--- config.mk ---
export PLATFORM = asap7
export DESIGN_NAME = updown_digit_counter
export DESIGN_NICKNAME = d
export VERILOG_FILES = /design/src/rtl/updown_digit_counter.sv
export SDC_FILE = /design/constraint.sdc
export NUM_CORES = 1
export LEC_CHECK = 0
export CAP_MARGIN = 10
export CORE_AREA = 1 1 6.4 6.6
export CORNER = WC
export DETAILED_ROUTE_END_ITERATION = 10
export DIE_AREA = 0 0 7.4 7.6
export DONT_BUFFER_PORTS = 1
export HOLD_SLACK_MARGIN = 6.0
export PLACE_DENSITY = 0.84
export SKIP_LAST_GASP = 1
export SYNTH_ARGS = -nofsm -noshare
export SYNTH_HDL_FRONTEND = slang
export SYNTH_SLANG_ARGS = --single-unit
--- constraint.sdc ---
# times in ps, capacitances in fF
create_clock -name clk_i -period 1420 [get_ports clk_i]
set_input_delay 284 -clock clk_i [delete_from_list [all_inputs] [get_ports clk_i]]
set_output_delay 284 -clock clk_i [all_outputs]
set_load 2 [all_outputs]
--- src/rtl/updown_digit_counter.sv ---
// Multi-digit up/down counter with per-digit radix arithmetic, clamped load,
// wrap/saturate end-of-range policy and registered status flags.
module updown_digit_counter #(
  parameter int DIGITS = 2,
  parameter int RADIX  = 10
) (
  input  logic                  clk_i,
  input  logic                  rst_i,
  input  logic                  en_i,
  input  logic                  mode_i,
  input  logic                  sat_i,
  input  logic                  load_i,
  input  logic [4*DIGITS-1:0]   load_val_i,
  output logic [4*DIGITS-1:0]   count_o,
  output logic                  zero_o,
  output logic                  at_max_o,
  output logic                  wrap_o,
  output logic                  load_err_o
);

  localparam logic [3:0] MAXD = 4'(RADIX - 1);

  logic [4*DIGITS-1:0] count_q, count_d;
  logic                zero_q, zero_d;
  logic                at_max_q, at_max_d;
  logic                wrap_q, wrap_d;
  logic                load_err_q, load_err_d;

  // carry[i]/borrow[i]: all digits below i are at max / at zero
  logic [DIGITS:0]     carry, borrow;

  always_comb begin
    carry[0]  = 1'b1;
    borrow[0] = 1'b1;
    for (int i = 0; i < DIGITS; i++) begin
      carry[i+1]  = carry[i]  & (count_q[4*i +: 4] == MAXD);
      borrow[i+1] = borrow[i] & (count_q[4*i +: 4] == 4'd0);
    end
  end

  always_comb begin
    count_d    = count_q;
    wrap_d     = 1'b0;
    load_err_d = 1'b0;
    if (load_i) begin
      for (int i = 0; i < DIGITS; i++) begin
        if (load_val_i[4*i +: 4] > MAXD) begin
          count_d[4*i +: 4] = MAXD;
          load_err_d        = 1'b1;
        end else begin
          count_d[4*i +: 4] = load_val_i[4*i +: 4];
        end
      end
    end else if (en_i) begin
      if (mode_i) begin
        if (carry[DIGITS]) begin
          if (!sat_i) begin
            count_d = '0;
            wrap_d  = 1'b1;
          end
        end else begin
          for (int i = 0; i < DIGITS; i++) begin
            if (carry[i])
              count_d[4*i +: 4] = (count_q[4*i +: 4] == MAXD) ? 4'd0
                                                              : count_q[4*i +: 4] + 4'd1;
          end
        end
      end else begin
        if (borrow[DIGITS]) begin
          if (!sat_i) begin
            for (int i = 0; i < DIGITS; i++) count_d[4*i +: 4] = MAXD;
            wrap_d = 1'b1;
          end
        end else begin
          for (int i = 0; i < DIGITS; i++) begin
            if (borrow[i])
              count_d[4*i +: 4] = (count_q[4*i +: 4] == 4'd0) ? MAXD
                                                              : count_q[4*i +: 4] - 4'd1;
          end
        end
      end
    end
  end

  // Flags follow the next count so they line up with count_o on the same cycle
  always_comb begin
    zero_d   = (count_d == '0);
    at_max_d = 1'b1;
    for (int i = 0; i < DIGITS; i++)
      at_max_d = at_max_d & (count_d[4*i +: 4] == MAXD);
  end

  always_ff @(posedge clk_i) begin
    if (rst_i) begin
      count_q    <= '0;
      zero_q     <= 1'b1;
      at_max_q   <= 1'b0;
      wrap_q     <= 1'b0;
      load_err_q <= 1'b0;
    end else begin
      count_q    <= count_d;
      zero_q     <= zero_d;
      at_max_q   <= at_max_d;
      wrap_q     <= wrap_d;
      load_err_q <= load_err_d;
    end
  end

  assign count_o    = count_q;
  assign zero_o     = zero_q;
  assign at_max_o   = at_max_q;
  assign wrap_o     = wrap_q;
  assign load_err_o = load_err_q;

endmodule

==> impl_metrics.toml, run 1 <==
[place]
finalWeightedCongestion = 0.5264
placed_area_um2 = 16.37
post-place-cells = 180
placement.io_buffers = 0
detailedPlacementHpwl_um = 268.1
detailedPlace.worstSlack_ps = 785.6

[routing]
total_routed_wire_length_on_the_m2_layer_um = 105
num_vias = 1362
dr.pass1.iters = 2
drt_drc_violations_left = 0
detailedRoute.firstIterationViolations = 45
average_wire_per_cell_in_the_routed_design_um = 1.870
finalWirelength_um = 344
via_per_instance_ratio = 7.402
detailroute.wirelength.m4_um = 51
m3RoutedLength_um = 175
postRouteAntennaNets = 0

[yosys]
post_synth_most_frequent_cells = "INVx1 (22), NOR2x1 (13), DFFHQNx1 (12), OA21x2 (12), OR3x1 (12)"
synth_cell_type_count = 25
synth.area.top_cells = "DFFHQNx1 (21%), OA21x2 (7.5%), NOR2x1 (7.0%), OR3x1 (6.4%), INVx1 (5.9%)"
synth-seq-cells = 12
synthesis.area_per_instance_um2 = 0.1064
synth.net_count = 167
synth_top_cell_area_share_pct = 21.49
yosys.cell_count.top_type = "INVx1"
synth_area_um2 = 16.29
ys.flop_type = "DFFHQNx1"
synth.yosys.warnings = 1
ys_seq_area_share_pct = 21.49
synth_largest_area_cell = "DFFHQNx1"
post_synthesis_cell_count = 153
share_of_flip_flops_with_an_asynchronous_set_or_reset_pct = 0

[timing]
report.final.hold_viol_count = 0
setup_viol = 0
fin_setup_tns_ps = 0
hold-worst-slack_ps = 184.3
setup_ws_ps = 853.7
final.min_clock_period_ps = 566.3
timing.max_slew.rel_slack_pct = 50.82
setup_repair_after_global_routing_missed_its_margin = "false"
tightest_slew_ps = 157.4
number_of_pins_exceeding_their_max_slew_limit_in_the_final_report = 0
clock-skew-final_ps = 4.919
max_clock_freq_mhz = 1766
post-route-period-util_pct = 39.88

[floorplanning]
die_w_um = 7.400
die_y_um = 7.600
initial_utilization_pct = 56.42
row_count = 20
design.core.area_um2 = 28.87
top_level_ports = 26
design.die.area_um2 = 56.24

[power]
power_leakage_nw = 171.6
power-per-cell-area_nw_per_um2 = 1321
power.ir.vdd_worst_uv = 783.2
finalPower_uw = 22.08

[cts]
cts_setup_buffers = 0
cts_inserted_buffers = 3
max_root_sink_buffers = 2
maximum_level_of_the_cts_h_tree = 1
clkSlewWorstSetupHoldPaths_ps = 33
clock-root-buffer = "BUFx2"
insertion_delay_ps = 61
tritoncts_clock_tree = "built"
postCtsHoldBufs = 0
clock-sinks = 12
cts_resized = 0

[cells_and_area]
instances_no_fill = 184
postLayoutCoreUtil_pct = 57.88
proportion_of_layout_cells_with_a_drive_suffix_above_1_pct = 24.31
nNetsFinal = 159
stdcell_area_um2 = 16.71
insertedDiodeCount = 0
area_growth_pct = 2.595

[min_path]
hold_class = "register to register"
min_from = "count_o[5]"
worst_hold_path.endpoint = "count_o[5]"
hold_path_depth = 3

[critical_path]
cp_cell_sequence = "INVx1 -> OR3x1 -> OA211x2 -> OAI21x1 -> OA211x2 -> AND4x1 -> AND4x2"
r2r_start = "count_o[0]"
critPathMostFrequentCell = "OA211x2"
cell_with_the_biggest_individual_delay_on_the_critical_path = "OR3x1"
worstPathArrival_ps = 607
cp_slowest_stage_delay_ps = 64
reg2reg_to = "at_max_o"
critPathLaunchType = "input pin"
timing_worst_setup_path_type = "input pin to register"
timing.reg2reg.setup_slack_ps = 897
r2r_worst_path_depth = 7
worstSetupEndpointType = "register"
timing.critical_path.fanout_max = 11
required_ps = 1461

[global_route]
grt_max_degree = 15
first_global_vias = 1242
grt_pass1_wl_um = 548
grt_use_total_pct = 7.657
globalRouteOverflowTotal = 0

[flow_run]
timing.max_cap.violations = 0

[outcome]
outcome = "finished, final reports clean"
[sequential cells by signal (all words and copies together) (netlist names)]
name	count
wrap_o	1
zero_o	1
count_o	8
at_max_o	1
load_err_o	1
[cells by family after synthesis]
family	Yosys count	share of synthesized area (%)
XOR/XNOR	1	0.9848
AND/OR/NAND/NOR	62	34.74
flip-flops	12	21.49
buffers and inverters	35	12.53
AO/OA/AOI/OAI	43	30.26
[metal layers]
metal | share of wire, % | global-route usage, %
M7 | 0 | 0
M6 | 0 | 0
M5 | 3.2 | 2.167
M4 | 15 | 4.514
M3 | 51 | 16.00
M2 | 31 | 14.66
[how the worst max path moves through the flow]
stage / endpoint / cells after the start / slack [ps] / start
2_1_floorplan: at_max_o / 7 / 800 / mode_i
3_3_place_gp: at_max_o / 7 / 791 / mode_i
3_5_place_dp: at_max_o / 7 / 786 / mode_i
4_1_cts: at_max_o / 7 / 856 / mode_i
5_1_grt: at_max_o / 7 / 848 / mode_i
6_report: at_max_o / 7 / 854 / mode_i
[cell type report]
cell class                 instances  area [um2]
clock buffer                       4      0.3353
fill                             168       12.16
tap                               40       1.166
multi-input combinational        106       10.75
inverter                          22      0.9623
sequential                        12       3.499
[critical path, delay by kind of cell]
family                 cells  cell delay, ps
AOI/OAI and AO/OA          3             123
buffers and inverters      1              30
and+or+nand+nor            3             169
[cells in the final DEF (no fill, tap or decap), drive strengths merged, types with 4 or more instances in the layout]
cell,instances
OR4,4
BUF,4
OAI21,7
INV,22
AND4,6
AO21,6
NOR2,13
DFFHQN,12
OA211,7
AND2,6
OA21,12
AND3,9
NAND2,8
OR3,12
[where the power goes]
part / leakage, nW / internal [mW] / switching, mW
Combinational: 134 / 0.00347 / 0.00361
Sequential: 33.2 / 0.00841 / 0.00114
Clock: 4.71 / 0.00268 / 0.00260
(Power assumes the default switching activity.)
==> run 2: changes to the inputs <==
--- a/config.mk
+++ b/config.mk
@@ -5,11 +5,12 @@
 export SDC_FILE = /design/constraint.sdc
 export NUM_CORES = 1
 export LEC_CHECK = 0
+export ABC_AREA = 1
 export CAP_MARGIN = 10
-export CORE_AREA = 1 1 6.4 6.6
+export CORE_AREA = 1 1 7 7.2
 export CORNER = WC
 export DETAILED_ROUTE_END_ITERATION = 10
-export DIE_AREA = 0 0 7.4 7.6
+export DIE_AREA = 0 0 8 8.2
 export DONT_BUFFER_PORTS = 1
 export HOLD_SLACK_MARGIN = 6.0
 export PLACE_DENSITY = 0.84
==> constraint.sdc (replaced) <==
# times in ps, capacitances in fF
create_clock -name clk_i -period 540 [get_ports clk_i]
set_input_delay 108 -clock clk_i [delete_from_list [all_inputs] [get_ports clk_i]]
set_output_delay 108 -clock clk_i [all_outputs]
set_load 2 [all_outputs]
==> run 2 against run 1 <==
Against the previous run:
- clock skew down 0.51 ps
- count of clock-buffer cells in the layout decreased by 1
- setup slack worse by 790 ps
- core utilization decreased by 0.069 points
- die area rose by 17%
- via count grew 3.0%
- first-iteration DRC count is 2.2% lower
- critical path type is now register to register
- largest cell class unchanged
==> impl_metrics.toml, run 2 <==
[outcome]
outcome = "finished, final reports clean"

[place]
detailedPlace.worstSlack_ps = 57.28
placed_area_um2 = 20.18
finalWeightedCongestion = 0.5058
post-place-cells = 217
placement.io_buffers = 0
detailedPlacementHpwl_um = 307.3

[critical_path]
crit_path_start = "count_o[0]"
worstPathArrival_ps = 525
required_ps = 584
critPathLaunchType = "register"
r2r_start = "count_o[0]"
worstSetupEndpointType = "register"
timing_worst_setup_path_type = "register to register"
timing.critical_path.fanout_max = 7

[min_path]
min_from = "rst_i"
hold_class = "input pin to register"

[routing]
detailroute.wirelength.m4_um = 43
num_vias = 1403
average_wire_per_cell_in_the_routed_design_um = 1.668
via_per_instance_ratio = 6.377
m3RoutedLength_um = 188
dr.pass1.iters = 3
postRouteAntennaNets = 0
drt_drc_violations_left = 0
total_routed_wire_length_on_the_m2_layer_um = 120
finalWirelength_um = 367
detailedRoute.firstIterationViolations = 44

[timing]
number_of_pins_exceeding_their_max_slew_limit_in_the_final_report = 0
timing.max_slew.rel_slack_pct = 45.82
clock-skew-final_ps = 4.404
setup_ws_ps = 59.31
fin_setup_tns_ps = 0
report.final.hold_viol_count = 0
setup_repair_after_global_routing_missed_its_margin = "false"
hold-worst-slack_ps = 35.67
tightest_slew_ps = 173.4
post-route-period-util_pct = 89.02
final.min_clock_period_ps = 480.7
max_clock_freq_mhz = 2080
setup_viol = 0

[global_route]
grt_use_total_pct = 7.363
first_global_vias = 1374
globalRouteOverflowTotal = 0
grt_max_degree = 14
gr-usage-m4_pct = 2.826
global_route.peak_usage_layer = "M3"
gr-usage-m3_pct = 15.74
m2_resource_use_gr_pct = 15.07
grt_pass1_wl_um = 620

[yosys]
post_synthesis_cell_count = 182
synth.net_count = 196
synthesis.area_per_instance_um2 = 0.1118
synth.area.top_cells = "DFFHQNx1 (17%), AOI21x1 (11%), NOR2x1 (10%), NAND2x1 (9.5%), OAI21x1 (8.0%)"
synth-seq-cells = 12
synth_largest_area_cell = "DFFHQNx1"
post_synth_most_frequent_cells = "NOR2x1 (24), NAND2x1 (22), AOI21x1 (19), INVx1 (19), OAI21x1 (14)"
synth_cell_type_count = 29
ys_seq_area_share_pct = 17.20
synth_area_um2 = 20.34
yosys.cell_count.top_type = "NOR2x1"
ys.flop_type = "DFFHQNx1"
synth.yosys.warnings = 1
synth_top_cell_area_share_pct = 17.20
share_of_flip_flops_with_an_asynchronous_set_or_reset_pct = 0

[cells_and_area]
layout.cells.most_common_list = "NOR2x1 (24), NAND2x1 (22), INVx1 (19), AOI21x1 (19), OAI21x1 (14)"
area_growth_pct = 0.2871
postLayoutCoreUtil_pct = 57.81
instances_no_fill = 220
mostFrequentLayoutCell = "NOR2x1"
insertedDiodeCount = 0
largest_reg_flops = 8
nNetsFinal = 192
proportion_of_layout_cells_with_a_drive_suffix_above_1_pct = 23.30
stdcell_area_um2 = 20.40

[cts]
tritoncts_clock_tree = "built"
insertion_delay_ps = 60
max_root_sink_buffers = 2
cts_resized = 0
postCtsHoldBufs = 0
cts_inserted_buffers = 3
cts_setup_buffers = 0
clock-sinks = 12
clkSlewWorstSetupHoldPaths_ps = 32
clock-root-buffer = "BUFx2"
maximum_level_of_the_cts_h_tree = 1

[power]
power_leakage_nw = 199.5
finalPower_uw = 62.52
power.ir.vdd_worst_uv = 874.6
power-per-cell-area_nw_per_um2 = 3065

[floorplanning]
die_y_um = 8.200
die_w_um = 8
row_count = 22
design.core.area_um2 = 35.28
top_level_ports = 26
initial_utilization_pct = 57.64
design.die.area_um2 = 65.60

[flow_run]
timing.max_cap.violations = 0
run 2: changes by cell type after synthesis, sizes merged, moves of 5 or more:
cell	delta
AOI21	+16
NAND3	+5
INV	+7
NOR2	+14
OA211	-7
AND3	-5
NAND2	+19
OAI21	+7
OR3	-11
run 2: layer usage:
layer | vias up | part of all wire [%]
M4 | 17 | 12
M3 | 92 | 51
M6 | 0 | 0
M2 | 727 | 33
M7 | - | 0
M1 | 567 | -
M5 | 0 | 3.5
run 2: logic make-up after synthesis:
| group | share of synthesized area, % |
|---|---|
| buf+inv | 15.48 |
| flops | 17.20 |
| xor+xnor | 1.649 |
| compound gates | 29.25 |
| simple gates | 36.42 |
run 2: cell type report:
class,instances,area (um2)
fill,187,14.89
multi-input combinational,130,13.69
sequential,12,3.499
inverter,29,1.560
tap,44,1.283
clock buffer,3,0.2187
timing repair buffer,2,0.1458
run 2: power breakdown:
group          leakage (nW)  internal (mW)  total (mW)  switching (mW)
Clock                  2.83        0.00446      0.0110         0.00652
Combinational           163         0.0104      0.0267          0.0161
Sequential             33.4         0.0221      0.0248         0.00270
Total                   200         0.0370      0.0625          0.0253
run 2: final timing paths:
path / slack (ps) / cells past startpoint / to
worst max register to register: 59 / 12 / at_max_o
worst min-delay path: 36 / 1 / count_o[3]
worst max-delay path: 59 / 12 / at_max_o
worst min register to register: 165 / 3 / wrap_o
run 2: worst max-delay path: stages (launching register included):
cell      delay, ps
DFFHQNx1        117
BUFx2            65
NAND2x1          33
INVx1            31
NOR2x1           23
AOI21x1          25
OAI21x1          27
AOI21x1          27
AND2x2           42
NAND2x1          17
NOR2x1           21
NAND2x1          21
NOR2x2           15
==> run 3: changes to the inputs <==
--- a/config.mk
+++ b/config.mk
@@ -5,12 +5,11 @@
 export SDC_FILE = /design/constraint.sdc
 export NUM_CORES = 1
 export LEC_CHECK = 0
-export ABC_AREA = 1
 export CAP_MARGIN = 10
-export CORE_AREA = 1 1 7 7.2
+export CORE_AREA = 1 1 6.4 6.6
 export CORNER = WC
 export DETAILED_ROUTE_END_ITERATION = 10
-export DIE_AREA = 0 0 8 8.2
+export DIE_AREA = 0 0 7.4 7.6
 export DONT_BUFFER_PORTS = 1
 export HOLD_SLACK_MARGIN = 6.0
 export PLACE_DENSITY = 0.84
==> run 3 against run 2 <==
Against the previous run:
- sequential power decreased by 2%
- sequential share of layout area is 3.3 points higher
- sequential cell count stayed put
- final cell count down 14%
- power decreased by 7.0%
- clock power rose by 25%
- worst hold slack lost 2.3 ps
- non-clock buffer count rose by 3
- combinational power down 25%
- critical path type unchanged
- highest routed layer unchanged
==> impl_metrics.toml, run 3 (synthesis results as in run 1) <==
[global_route]
grt_use_total_pct = 7.788
grt_pass1_wl_um = 555
first_global_vias = 1258
globalRouteOverflowTotal = 0
grt_max_degree = 15

[critical_path]
worstSetupEndpointType = "register"
required_ps = 581
critPathLaunchType = "register"
timing_worst_setup_path_type = "register to register"
timing.critical_path.fanout_max = 8
worstPathArrival_ps = 538
timing.reg2reg.setup_slack_ps = 42

[cts]
clock-root-buffer = "BUFx2"
cts_inserted_buffers = 3
postCtsHoldBufs = 0
clock-sinks = 12
clkSlewWorstSetupHoldPaths_ps = 34
insertion_delay_ps = 61
maximum_level_of_the_cts_h_tree = 1
cts_resized = 0
tritoncts_clock_tree = "built"
cts_setup_buffers = 0
max_root_sink_buffers = 2

[routing]
detailedRoute.firstIterationViolations = 18
dr.pass1.iters = 4
drt_drc_violations_left = 0
average_wire_per_cell_in_the_routed_design_um = 1.820
via_per_instance_ratio = 7.069
finalWirelength_um = 344
postRouteAntennaNets = 0
num_vias = 1336

[timing]
setup_viol = 0
final.min_clock_period_ps = 497.7
fin_setup_tns_ps = 0
tightest_slew_ps = 150.0
max_clock_freq_mhz = 2009
number_of_pins_exceeding_their_max_slew_limit_in_the_final_report = 0
setup_repair_after_global_routing_missed_its_margin = "false"
timing.max_slew.rel_slack_pct = 53.12
post-route-period-util_pct = 92.16
clock-skew-final_ps = 4.573
report.final.hold_viol_count = 0

[power]
power.ir.vdd_worst_uv = 2105
power_leakage_nw = 178.2
power-per-cell-area_nw_per_um2 = 3404

[floorplanning]
row_count = 20
design.core.area_um2 = 28.87
die_w_um = 7.400
top_level_ports = 26
die_y_um = 7.600
initial_utilization_pct = 56.42
design.die.area_um2 = 56.24

[min_path]
hold_class = "input pin to register"

[cells_and_area]
instances_no_fill = 189
area_growth_pct = 4.834
mostFrequentLayoutCell = "INVx1"
proportion_of_layout_cells_with_a_drive_suffix_above_1_pct = 26.85
largest_reg_flops = 8
layout.filler_cells = 160
nNetsFinal = 164
layout.cells.most_common_list = "INVx1 (22), NOR2x1 (13), OR3x1 (12), OA21x2 (12), DFFHQNx1 (12)"
insertedDiodeCount = 0

[place]
post-place-cells = 185
detailedPlacementHpwl_um = 280.2
finalWeightedCongestion = 0.5311
placement.io_buffers = 0

[flow_run]
timing.max_cap.violations = 0

[outcome]
outcome = "finished, final reports clean"
run 3: cell types whose count changed in the layout (fill, tap and decap cells not counted), sizes merged, moves of 5 or more:
cell   before  now
AND3        4    9
AOI21      19    3
INV        29   22
NAND2      27    8
NAND3       5    0
NOR2       27   13
OA211       0    7
OAI21      14    7
OR3         1   12
run 3: worst max-delay path: stages (launching register included):
cell      delay (ps)
DFFHQNx1         118
OR3x1             66
OR3x1             59
OA211x2           62
OAI21x1           19
OA211x2           45
AND4x1            54
AND4x2            53
run 3: routing by layer:
metal  GRT usage (%)  wire, um
M5             2.466        13
M2             14.45       106
M7                 0         0
M6                 0         0
M3             16.56       179
M4             4.436        44
run 3: report_power, final:
part / switching (mW) / total, mW / internal (mW)
Sequential: 0.00229 / 0.0244 / 0.0221
Combinational: 0.0103 / 0.0199 / 0.00954
Clock: 0.00669 / 0.0137 / 0.00704
Total: 0.0192 / 0.0581 / 0.0387
run 3: worst paths after layout:
| check | from | end | cells after the start |
|---|---|---|---|
| worst max-delay path | count_o[3] | at_max_o | 7 |
| worst min-delay path | rst_i | count_o[2] | 1 |
| worst max register to register | count_o[3] | at_max_o | 7 |
| worst min register to register | count_o[0] | count_o[0] | 3 |
run 3: cell type report:
cell class	count	area, um2	area share, %
Timing Repair Buffer	5	0.3645	2.135
Sequential cell	12	3.499	20.50
Clock buffer	4	0.3353	1.964
Tap cell	40	1.166	6.832
Multi-Input combinational cell	106	10.75	62.94
Inverter	22	0.9623	5.636
run 3: stage by stage:
step           total power, mW  util, %  setup WS [ps]  hold slack, ps  instance area [um2]
2_1_floorplan          0.04477        -          61.86           144.6                16.29
3_3_place_gp           0.04455    57.98          57.70           104.5                16.74
3_5_place_dp           0.04494    57.98          49.52           104.4                16.74
4_1_cts                0.05809    59.14          47.04           32.81                17.07
5_1_grt                0.05971    59.14          36.92           31.31                17.07
6_report               0.05812    59.14          42.34           33.37                17.07
